$ cat config.mk
export PLATFORM = asap7
export DESIGN_NAME = emulib_rammodel_a_arbiter
export DESIGN_NICKNAME = d
export VERILOG_FILES = /design/src/rtl/emulib_rammodel_a_arbiter.sv
export SDC_FILE = /design/constraint.sdc
export NUM_CORES = 1
export LEC_CHECK = 0
export BUFFER_PORTS_ARGS = -buffer_cell BUFx2_ASAP7_75t_R
export CAP_MARGIN = 10
export CORE_MARGIN = 3
export CORE_UTILIZATION = 32
export CORNER = TC
export DETAILED_ROUTE_END_ITERATION = 8
export PLACE_DENSITY = 0.89
export SYNTH_ARGS = -nofsm -noshare
export SYNTH_HDL_FRONTEND = slang
export SYNTH_SLANG_ARGS = --single-unit
$ cat constraint.sdc
# times in ps, capacitances in fF
create_clock -name clk -period 190 [get_ports clk]
set_input_delay 28.5 -clock clk [delete_from_list [all_inputs] [get_ports clk]]
set_output_delay 28.5 -clock clk [all_outputs]
set_load 1 [all_outputs]
$ cat src/rtl/emulib_rammodel_a_arbiter.sv
// Round-robin arbiter that forwards whole A-channel packets from N_PORTS requester
// word streams to one decoder stream. Optional ID tagging under RAMMODEL_ARB_TAG_EN.
module emulib_rammodel_a_arbiter #(
    parameter int  N_PORTS    = 2,
    parameter int  ADDR_WIDTH = 32,
    localparam int SEL_W      = (N_PORTS > 1) ? $clog2(N_PORTS) : 1
) (
    input  logic                  clk,
    input  logic                  rst,
    input  logic [N_PORTS-1:0]    s_valid,
    output logic [N_PORTS-1:0]    s_ready,
    input  logic [32*N_PORTS-1:0] s_data,
    output logic                  m_valid,
    input  logic                  m_ready,
    output logic [31:0]           m_data,
    output logic [SEL_W-1:0]      grant_idx,
    output logic                  idle
);

    localparam int         PKT_WORDS = (ADDR_WIDTH <= 32) ? 2 : 3;
    localparam logic [1:0] LAST_WORD = 2'(PKT_WORDS - 1);

    typedef enum logic {ARB, XFER} state_e;

    state_e           state_q;
    logic [SEL_W-1:0] rr_ptr_q;
    logic [SEL_W-1:0] rr_ptr_d;
    logic [SEL_W-1:0] grant_q;
    logic [1:0]       word_cnt_q;
    logic             idle_q;

    logic             arb_hit;
    logic [SEL_W-1:0] arb_sel;
    logic             xfer;
    logic             fire;
    logic [31:0]      s_word;
    logic [31:0]      s_words [N_PORTS];

    for (genvar i = 0; i < N_PORTS; i++) begin : g_unpack
        assign s_words[i] = s_data[32*i +: 32];
    end

    // Scan from the far end back towards rr_ptr so the closest requester wins last.
    always_comb begin
        arb_hit = 1'b0;
        arb_sel = rr_ptr_q;
        for (int k = N_PORTS - 1; k >= 0; k--) begin
            if (s_valid[(int'(rr_ptr_q) + k) % N_PORTS]) begin
                arb_hit = 1'b1;
                arb_sel = SEL_W'((int'(rr_ptr_q) + k) % N_PORTS);
            end
        end
    end

    assign rr_ptr_d = (grant_q == SEL_W'(N_PORTS - 1)) ? '0 : grant_q + 1'b1;

    // Handshake outputs are forced low while rst is held so no word is consumed.
    assign xfer    = (state_q == XFER) && !rst;
    assign s_word  = s_words[grant_q];
    assign m_valid = xfer && s_valid[grant_q];
    assign fire    = m_valid && m_ready;

    always_comb begin
        s_ready = '0;
        for (int i = 0; i < N_PORTS; i++) begin
            if (xfer && m_ready && (grant_q == SEL_W'(i))) begin
                s_ready[i] = 1'b1;
            end
        end
    end

`ifdef RAMMODEL_ARB_TAG_EN
    logic [31:0] tag_wide;

    // Header ID gets the port index appended; bits shifted past 15 are dropped.
    always_comb begin
        tag_wide = ({16'h0000, s_word[31:16]} << SEL_W) | 32'(grant_q);
        m_data   = s_word;
        if (word_cnt_q == 2'd0) begin
            m_data[31:16] = tag_wide[15:0];
        end
    end
`else
    assign m_data = s_word;
`endif

    always_ff @(posedge clk) begin
        if (rst) begin
            state_q    <= ARB;
            rr_ptr_q   <= '0;
            grant_q    <= '0;
            word_cnt_q <= 2'd0;
            idle_q     <= 1'b1;
        end else begin
            case (state_q)
                ARB: begin
                    if (arb_hit) begin
                        grant_q    <= arb_sel;
                        word_cnt_q <= 2'd0;
                        state_q    <= XFER;
                        idle_q     <= 1'b0;
                    end
                end
                XFER: begin
                    if (fire) begin
                        if (word_cnt_q == LAST_WORD) begin
                            state_q  <= ARB;
                            idle_q   <= 1'b1;
                            rr_ptr_q <= rr_ptr_d;
                        end else begin
                            word_cnt_q <= word_cnt_q + 2'd1;
                        end
                    end
                end
                default: begin
                    state_q <= ARB;
                    idle_q  <= 1'b1;
                end
            endcase
        end
    end

    assign grant_idx = grant_q;
    assign idle      = idle_q;

endmodule

==> results of run 1 <==
## layout make-up
type                    count  area [um2]
clock buffers               3      0.2187
inverters                   8      0.3791
repair buffers            116       8.894
fillers                   206       12.47
multi-input cells          91       8.733
flip-flops and latches      6       1.764
well taps                  42       1.225
## where the power goes
| part | total (mW) | switching (mW) | internal, mW |
|---|---|---|---|
| Combinational | 0.109 | 0.0395 | 0.0694 |
| Sequential | 0.0410 | 0.00173 | 0.0392 |
| Clock | 0.0296 | 0.0136 | 0.0160 |
| Total | 0.179 | 0.0548 | 0.125 |
## layer usage
layer  wire length (um)  up-vias  GRT usage (%)
M5                  104        0          4.690
M6                    0        0              0
M4                  136       53          5.969
M7                    0        -              0
M1                    -      603              -
M3                  202      133          7.386
M2                  193      681          8.138
## registers in the layout (all words and copies together) (netlist names)
signal and count:
grant_idx 1, idle 1, rr_ptr_q 1, state_q 1, word_cnt_q 2
## cell families (layout without fill, tap and decap cells)
| logic type | Yosys count | after routing | synth area share (%) |
|---|---|---|---|
| AOI/OAI and AO/OA | 42 | 42 | 35.12 |
| DFF | 6 | 6 | 15.33 |
| and+or+nand+nor | 49 | 49 | 39.97 |
| buffers and inverters | 16 | 127 | 9.579 |
## stage by stage
step,util [%],power [mW]
finish,62.99,0.1795
floorplan,-,0.09445
CTS,62.55,0.1802
detailed placement,60.69,0.1477
global route,62.99,0.1868
global placement,60.69,0.1464
## final timing paths
check                           cells after the start  slack (ps)                          to                  startpoint
worst max register to register                      5         -24       rr_ptr_q$_SDFFE_PP0P_      grant_idx$_SDFFE_PP0P_
worst max-delay path                                4         -50                   m_data[4]      grant_idx$_SDFFE_PP0P_
worst min register to register                      2          68  word_cnt_q[0]$_SDFFE_PP0P_  word_cnt_q[0]$_SDFFE_PP0P_
worst min-delay path                                3          27          state_q$_SDFF_PP0_                         rst
## what timing repair did
item,CTS,global route
cloned,1,0
setup buffers,1,2
hold endpoints to repair,0,0
endpoints found under the setup margin,39,41
pin swaps,3,1
gates resized for setup,10,3
## placed cells by master (no fill, tap or decap), types with 2 or more instances in the layout
cell and n:
AND2x2 33, AND2x4 2, AND3x1 3, AND3x4 2, AO21x1 32, AOI21x1 2
BUFx2 105, BUFx3 10, BUFx6f 4, DFFHQNx1 5, INVx1 7, NAND2x1 2
NOR2x1 2, OA211x2 3, OA21x2 2, OR3x1 3
## worst max-delay path, cell delays in order, from the launching register on
cell	delay (ps)
DFFHQNx2	76
BUFx6f	32
AND2x2	24
AO21x1	21
BUFx2	20
==> flow_metrics.env, run 1 <==
export IMPL_violations="negative setup slack"
export IMPL_cts_hold_buf=0
export IMPL_finalSetupViolCount=41
export IMPL_coreArea_um2=33.68
export IMPL_slew_violations=0
export IMPL_drc=0
export IMPL_powerDensity_nw_per_um2=8460
export IMPL_pin_count=106
export IMPL_avgSynthCellArea_um2=0.1010
export IMPL_clk_pin_slew_ps=13
export IMPL_synth_cell_types=22
export IMPL_dr_pass1_iters=3
export IMPL_routed_wl_um=636
export IMPL_slew_headroom_pct=86.22
export IMPL_critPathArrivalTime_ps=212
export IMPL_avgRoutedWirePerCell_um=2.391
export IMPL_pre_cts_ws_ps=-13.81
export IMPL_portBuffers=105
export IMPL_gp_congestion=0.5594
export IMPL_final_period_utilization_pct=126.5
export IMPL_grt_pass1_wl_um=898
export IMPL_hold_class="in2reg"
export IMPL_p_leak_nw=19.08
export IMPL_hold_violations=0
export IMPL_synth_warnings=1
export IMPL_drtIter0Drc=48
export IMPL_crit_path_start_kind="flip-flop"
export IMPL_rsz0062_at_grt="yes"
export IMPL_ir_drop_v=0.002290
export IMPL_status="complete, but fails checks"
export IMPL_worstPathRequired_ps=162
export IMPL_synth_cells=113
export IMPL_synth_top_area_share_pct=26.05
export IMPL_crit_path_end_kind="output port"
export IMPL_min_period_ps=240.3
export IMPL_cts_buffer_depth=2
export IMPL_yosys_area_top_type="AND2x2"
export IMPL_clockRootBuffer="BUFx2"
export IMPL_placed_area_um2=20.44
export IMPL_skew_ps=1.575
export IMPL_area_growth_pct=85.83
export IMPL_synthTopCellsByArea="AND2x2 26%, AO21x1 25%, DFFHQNx1 15%, BUFx2 3.8%, OA211x2 3.1%"
export IMPL_drtAntennaViolNets=0
export IMPL_dp_cells=260
export IMPL_vias_per_cell=5.526
export IMPL_tns_ps=-1781
export IMPL_syn_nets=182
export IMPL_design_area_um2=21.21
export IMPL_fin_ws_ps=-50.34
export IMPL_cts_htree_levels=1
export IMPL_synth_seq_area_share_pct=15.33
export IMPL_fmax_mhz=4161
export IMPL_grt_pass1_vias=1422
export IMPL_insertion_delay_ps=36
export IMPL_n_antenna_cell=0
export IMPL_cts_tree="built"
export IMPL_initial_core_util_pct=33.90
export IMPL_path_class="reg2out"
export IMPL_drive_gt1_share_pct=73.66
export IMPL_grt_max_degree=18
export IMPL_yosys_cell_count_top_type="AND2x2"
export IMPL_ys_flop_type="DFFHQNx1"
export IMPL_postSynthRegisterBits=6
export IMPL_cap_violations=0
export IMPL_die_h_um=11.97
export IMPL_async_flop_share_pct=0
export IMPL_hpwl_um=577.9
export IMPL_critPathMaxFanout=15
export IMPL_whs_ps=27.44
export IMPL_fin_nets=295
export IMPL_syn_cell_area_um2=11.42
export IMPL_die_area_um2=143.3
export IMPL_ys_top_cells_by_count="34 x AND2x2, 32 x AO21x1, 7 x INVx1"
export IMPL_row_count=21
export IMPL_track_usage_pct=5.128
export IMPL_tightest_slew_ps=44.10
export IMPL_cts_made_buffers=3
export IMPL_die_x_um=11.97
export IMPL_num_vias=1470
export IMPL_cts_sinks=6
export IMPL_fin_cells=266
export IMPL_overflow=0
Power figures use the tool's default switching activity.
==> run 2: changes to the inputs <==
--- a/config.mk
+++ b/config.mk
@@ -12,6 +12,7 @@
 export CORNER = TC
 export DETAILED_ROUTE_END_ITERATION = 8
 export PLACE_DENSITY = 0.89
+export REMOVE_ABC_BUFFERS = 1
 export SYNTH_ARGS = -nofsm -noshare
 export SYNTH_HDL_FRONTEND = slang
 export SYNTH_SLANG_ARGS = --single-unit
==> flow_metrics.env, run 2 (same netlist as run 1, synthesis figures left out) <==
export IMPL_fin_nets=301
export IMPL_die_x_um=11.97
export IMPL_die_area_um2=143.3
export IMPL_die_h_um=11.97
export IMPL_final_period_utilization_pct=124.3
export IMPL_r2r_end="rr_ptr_q$_SDFFE_PP0P_"
export IMPL_gp_congestion=0.5149
export IMPL_largest_reg_flops=2
export IMPL_insertion_delay_ps=37
export IMPL_n_antenna_cell=0
export IMPL_tightest_slew_ps=34.89
export IMPL_avgRoutedWirePerCell_um=2.544
export IMPL_fmax_mhz=4233
export IMPL_cts_htree_levels=1
export IMPL_cts_made_buffers=3
export IMPL_worstRegToRegCells=6
export IMPL_clockRootBuffer="BUFx2"
export IMPL_placed_area_um2=20.30
export IMPL_powerDensity_nw_per_um2=8594
export IMPL_status="complete, but fails checks"
export IMPL_overflow=0
export IMPL_initial_core_util_pct=33.90
export IMPL_crit_path_end_kind="output port"
export IMPL_path_class="reg2out"
export IMPL_design_area_um2=24.09
export IMPL_pin_count=106
export IMPL_holdPathEnd="state_q$_SDFF_PP0_"
export IMPL_layout_common_cells="74 x BUFx2, 42 x BUFx3, 32 x AO21x1"
export IMPL_reg2reg_slack_ps=-26
export IMPL_coreArea_um2=33.68
export IMPL_cts_tree="built"
export IMPL_multiInputGateArea_um2=9.973
export IMPL_fill_cells=172
export IMPL_min_from="rst"
export IMPL_track_usage_pct=5.562
export IMPL_clk_pin_slew_ps=14
export IMPL_layout_commonest_cell="BUFx2"
export IMPL_routed_wl_um=692
export IMPL_grt_max_degree=18
export IMPL_portBuffers=105
export IMPL_hold_class="in2reg"
export IMPL_rsz0062_at_grt="yes"
export IMPL_cap_violations=0
export IMPL_largest_register="word_cnt_q"
export IMPL_finalCoreUtilization_pct=71.52
export IMPL_drc=0
export IMPL_fin_ws_ps=-46.26
export IMPL_critPathArrivalTime_ps=208
export IMPL_cts_buffer_depth=2
export IMPL_area_growth_pct=111.0
export IMPL_holdPathStages=3
export IMPL_grt_pass1_wl_um=967
export IMPL_regArea_um2=1.750
export IMPL_drtAntennaViolNets=0
export IMPL_grt_pass1_vias=1605
export IMPL_crit_reg2reg_launch="grant_idx$_SDFFE_PP0P_"
export IMPL_vias_per_cell=5.787
export IMPL_hold_violations=0
export IMPL_num_vias=1574
export IMPL_drtIter0Drc=25
export IMPL_min_period_ps=236.3
export IMPL_dr_pass1_iters=4
export IMPL_critPathMaxFanout=7
export IMPL_slew_violations=0
export IMPL_drive_gt1_share_pct=73.91
export IMPL_worstPathRequired_ps=162
export IMPL_skew_ps=1.462
export IMPL_hpwl_um=563
export IMPL_violations="negative setup slack"
export IMPL_crit_path_start_kind="flip-flop"
export IMPL_p_leak_nw=24.79
export IMPL_ir_drop_v=0.002411
export IMPL_cts_sinks=6
export IMPL_row_count=21
export IMPL_slew_headroom_pct=89.10
export IMPL_finalSetupViolCount=41
## run 2: cell type report
type | count | share of cell area [%]
inverter | 8 | 1.695
tap | 42 | 5.085
sequential | 6 | 7.264
clock buffer | 3 | 0.9080
multi-input combinational | 91 | 41.40
timing repair buffer | 122 | 43.64
## run 2: timing repair
| item | 4_1_cts | 5_1_grt |
|---|---|---|
| gates cloned | 5 | 1 |
| setup buffers | 4 | 0 |
| hold buffers | 0 | 0 |
| gates resized for setup | 64 | 16 |
| pin swaps | 14 | 11 |
| setup endpoints to repair | 38 | 41 |
## run 2: stage by stage
stage	setup TNS, ps	instances	setup WS [ps]	power (mW)	hold slack [ps]
after floorplan	-4023	105	-140.0	0.09040	24.19
after global placement	-170.7	259	-7.802	0.1463	65.07
after detailed placement	-235.9	259	-9.615	0.1472	65.60
after CTS	-1519	271	-44.86	0.2011	24.82
after global routing	-1809	272	-51.46	0.2158	24.27
final	-1577	272	-46.26	0.2070	25.12
## run 2: worst max-delay path by stage
| stage | startpoint | slack (ps) | cells past startpoint | end |
|---|---|---|---|---|
| after CTS | grant_idx$_SDFFE_PP0P_ | -45 | 5 | m_data[8] |
| after detailed placement | grant_idx$_SDFFE_PP0P_ | -10 | 4 | m_data[15] |
| after global placement | grant_idx$_SDFFE_PP0P_ | -8 | 4 | m_data[21] |
| final | grant_idx$_SDFFE_PP0P_ | -46 | 5 | m_data[26] |
| after floorplan | grant_idx$_SDFFE_PP0P_ | -140 | 4 | rr_ptr_q$_SDFFE_PP0P_ |
| after global routing | grant_idx$_SDFFE_PP0P_ | -51 | 5 | m_data[19] |
## run 2: power by group
part | switching, mW | total (mW) | internal [mW]
clock network | 0.0149 | 0.0310 | 0.0160
logic | 0.0462 | 0.136 | 0.0896
registers | 0.00117 | 0.0403 | 0.0391
total | 0.0623 | 0.207 | 0.145
## run 2: per-layer routing
| metal | vias up | wire length (um) | GRT usage (%) |
|---|---|---|---|
| M1 | 615 | - | - |
| M2 | 732 | 180 | 7.252 |
| M3 | 146 | 249 | 8.761 |
| M4 | 81 | 119 | 5.317 |
| M5 | 0 | 142 | 7.117 |
| M6 | 0 | 0 | 0 |
| M7 | - | 0 | 0 |
## run 2: critical path, cell delays in order (launching register included)
cell      delay (ps)
DFFHQNx1          57
BUFx6f            29
BUFx6f            22
AND2x4            19
AO21x1            22
BUFx3             19
==> run 3: changes to the inputs <==
--- a/config.mk
+++ b/config.mk
@@ -8,10 +8,11 @@
 export BUFFER_PORTS_ARGS = -buffer_cell BUFx2_ASAP7_75t_R
 export CAP_MARGIN = 10
 export CORE_MARGIN = 3
-export CORE_UTILIZATION = 32
+export CORE_UTILIZATION = 33
 export CORNER = TC
+export CTS_BUF_LIST = BUFx8_ASAP7_75t_R
 export DETAILED_ROUTE_END_ITERATION = 8
-export PLACE_DENSITY = 0.89
+export PLACE_DENSITY = 0.91
 export REMOVE_ABC_BUFFERS = 1
 export SYNTH_ARGS = -nofsm -noshare
 export SYNTH_HDL_FRONTEND = slang
==> constraint.sdc (replaced) <==
# times in ps, capacitances in fF
create_clock -name clk -period 190 [get_ports clk]
set_input_delay 0 -clock clk [delete_from_list [all_inputs] [get_ports clk]]
set_output_delay 0 -clock clk [all_outputs]
set_load 1 [all_outputs]
==> flow_metrics.env, run 3 (same netlist as run 1, synthesis figures left out) <==
export IMPL_reg2reg_slack_ps=-25
export IMPL_slowest_delay_ps=74
export IMPL_worstPathRequired_ps=226
export IMPL_critPathBufInv=1
export IMPL_critPathMaxFanout=5
export IMPL_gp_congestion=0.4905
export IMPL_portBuffers=105
export IMPL_fin_ws_ps=-24.98
export IMPL_area_growth_pct=93.23
export IMPL_avgRoutedWirePerCell_um=2.462
export IMPL_p_switching_mw=0.05777
export IMPL_finalSetupViolCount=40
export IMPL_overflow=0
export IMPL_grt_max_degree=35
export IMPL_violations="negative setup slack"
export IMPL_fill_cells=179
export IMPL_coreArea_um2=31.49
export IMPL_dr_pass1_iters=3
export IMPL_skew_ps=0.7863
export IMPL_layout_common_cells="96 x BUFx2, 33 x AND2x2, 32 x AO21x1"
export IMPL_tns_ps=-774.5
export IMPL_row_count=20
export IMPL_slew_headroom_pct=86.98
export IMPL_insertion_delay_ps=41
export IMPL_drtAntennaViolNets=0
export IMPL_crit_reg2reg_launch="grant_idx$_SDFFE_PP0P_"
export IMPL_n_antenna_cell=0
export IMPL_tightest_slew_ps=41.66
export IMPL_hpwl_um=586.9
export IMPL_rsz0062_at_grt="yes"
export IMPL_largest_register="word_cnt_q"
export IMPL_cts_htree_levels=1
export IMPL_hold_class="in2reg"
export IMPL_die_area_um2=141.2
export IMPL_power_total_mw=0.2237
export IMPL_power_frac_comb_pct=51.2
export IMPL_die_h_um=11.88
export IMPL_critPathArrivalTime_ps=251
export IMPL_cp_slowest_cell="DFFHQNx2"
export IMPL_clockRootBuffer="BUFx8"
export IMPL_status="complete, but fails checks"
export IMPL_whs_ps=10.04
export IMPL_drive_gt1_share_pct=74.34
export IMPL_regArea_um2=1.764
export IMPL_worstSetupStartpoint="grant_idx$_SDFFE_PP0P_"
export IMPL_design_area_um2=22.06
export IMPL_track_usage_pct=5.292
export IMPL_crit_path_end_kind="flip-flop"
export IMPL_power_frac_clock_pct=30.5
export IMPL_path_class="reg2reg"
export IMPL_fmax_mhz=4652
export IMPL_grt_pass1_wl_um=872
export IMPL_path_cells="AND2x4 > AO21x2 > BUFx6f > AND3x4 > OA211x2"
export IMPL_min_period_ps=215.0
export IMPL_swShare_pct=25.83
export IMPL_power_internal_mw=0.1659
export IMPL_slew_violations=0
export IMPL_fin_nets=297
export IMPL_p_leak_nw=20.81
export IMPL_hold_violations=0
export IMPL_num_vias=1535
export IMPL_largest_reg_flops=2
export IMPL_drtIter0Drc=40
export IMPL_cap_violations=0
export IMPL_ir_drop_v=0.006186
export IMPL_p_seq_share_pct=18.4
export IMPL_multiInputGateArea_um2=8.792
export IMPL_routed_wl_um=655
export IMPL_pin_count=106
export IMPL_die_x_um=11.88
export IMPL_drc=0
export IMPL_crit_path_start_kind="flip-flop"
export IMPL_critPathTopFamily="flip-flops"
export IMPL_initial_core_util_pct=36.25
export IMPL_cts_made_buffers=3
export IMPL_cts_sinks=6
export IMPL_clk_pin_slew_ps=9
export IMPL_powerDensity_nw_per_um2=10140
export IMPL_cts_buffer_depth=2
export IMPL_grt_pass1_vias=1483
export IMPL_final_period_utilization_pct=113.1
export IMPL_placed_area_um2=20.12
export IMPL_min_from="m_ready"
export IMPL_vias_per_cell=5.771
export IMPL_cts_tree="built"
export IMPL_layout_commonest_cell="BUFx2"
run 3: changes by cell type in the layout (fill, tap and decap cells not counted), moves of 2 or more:
| cell | change |
|---|---|
| BUFx3 | -27 |
| AND2x2 | +23 |
| AND2x4 | -23 |
| BUFx2 | +22 |
| BUFx8 | +3 |
| BUFx12f | -2 |
run 3: layer usage:
| layer | track usage, % | up-vias | wire (um) |
|---|---|---|---|
| M1 | - | 607 | - |
| M2 | 8.346 | 714 | 173 |
| M3 | 7.378 | 140 | 200 |
| M4 | 4.334 | 66 | 124 |
| M5 | 7.137 | 4 | 156 |
| M6 | 0 | 4 | 0 |
| M7 | 0 | - | 0 |
run 3: stage by stage:
stage / utilization (%) / instances / setup slack [ps]
4_1_cts: 69.03 / 266 / -23.58
5_1_grt: 70.05 / 266 / -28.13
3_5_place_dp: 63.89 / 257 / -6.412
3_3_place_gp: 63.89 / 257 / -1.249
2_1_floorplan: - / 105 / -140.0
6_report: 70.05 / 266 / -24.98
run 3: final cells by class:
type	count	share of cell area [%]
inverters	8	1.652
flip-flops and latches	6	7.997
clock buffers	3	2.379
well taps	40	5.288
multi-input cells	91	39.85
repair buffers	118	42.83
run 3: final timing paths:
check	end	cells past startpoint
worst max-delay path	rr_ptr_q$_SDFFE_PP0P_	5
worst min-delay path	word_cnt_q[0]$_SDFFE_PP0P_	4
worst max register to register	rr_ptr_q$_SDFFE_PP0P_	5
worst min register to register	word_cnt_q[0]$_SDFFE_PP0P_	2
run 3: tightest hold or removal path: cells and delay by family:
family,cells,cell delay (ps)
and+or+nand+nor,2,34
buffers and inverters,1,20
AOI/OAI and AO/OA,1,8
run 3: what timing repair did:
| item | CTS | global route |
|---|---|---|
| resized for setup | 21 | 9 |
| hold buffers | 4 | 0 |
| pin swaps | 4 | 3 |
| cloned | 0 | 0 |
| endpoints found under the hold margin | 4 | 0 |
| setup buffers | 2 | 0 |
| setup endpoints to repair | 37 | 41 |
run 3: power groups by stage:
stage / combinational [mW] / sequential [mW] / clock (mW)
finish: 0.114 / 0.0411 / 0.0682
CTS: 0.113 / 0.0411 / 0.0688
detailed placement: 0.105 / 0.0417 / 0
global placement: 0.105 / 0.0416 / 0
global route: 0.120 / 0.0412 / 0.0709
floorplan: 0.0462 / 0.0442 / 0
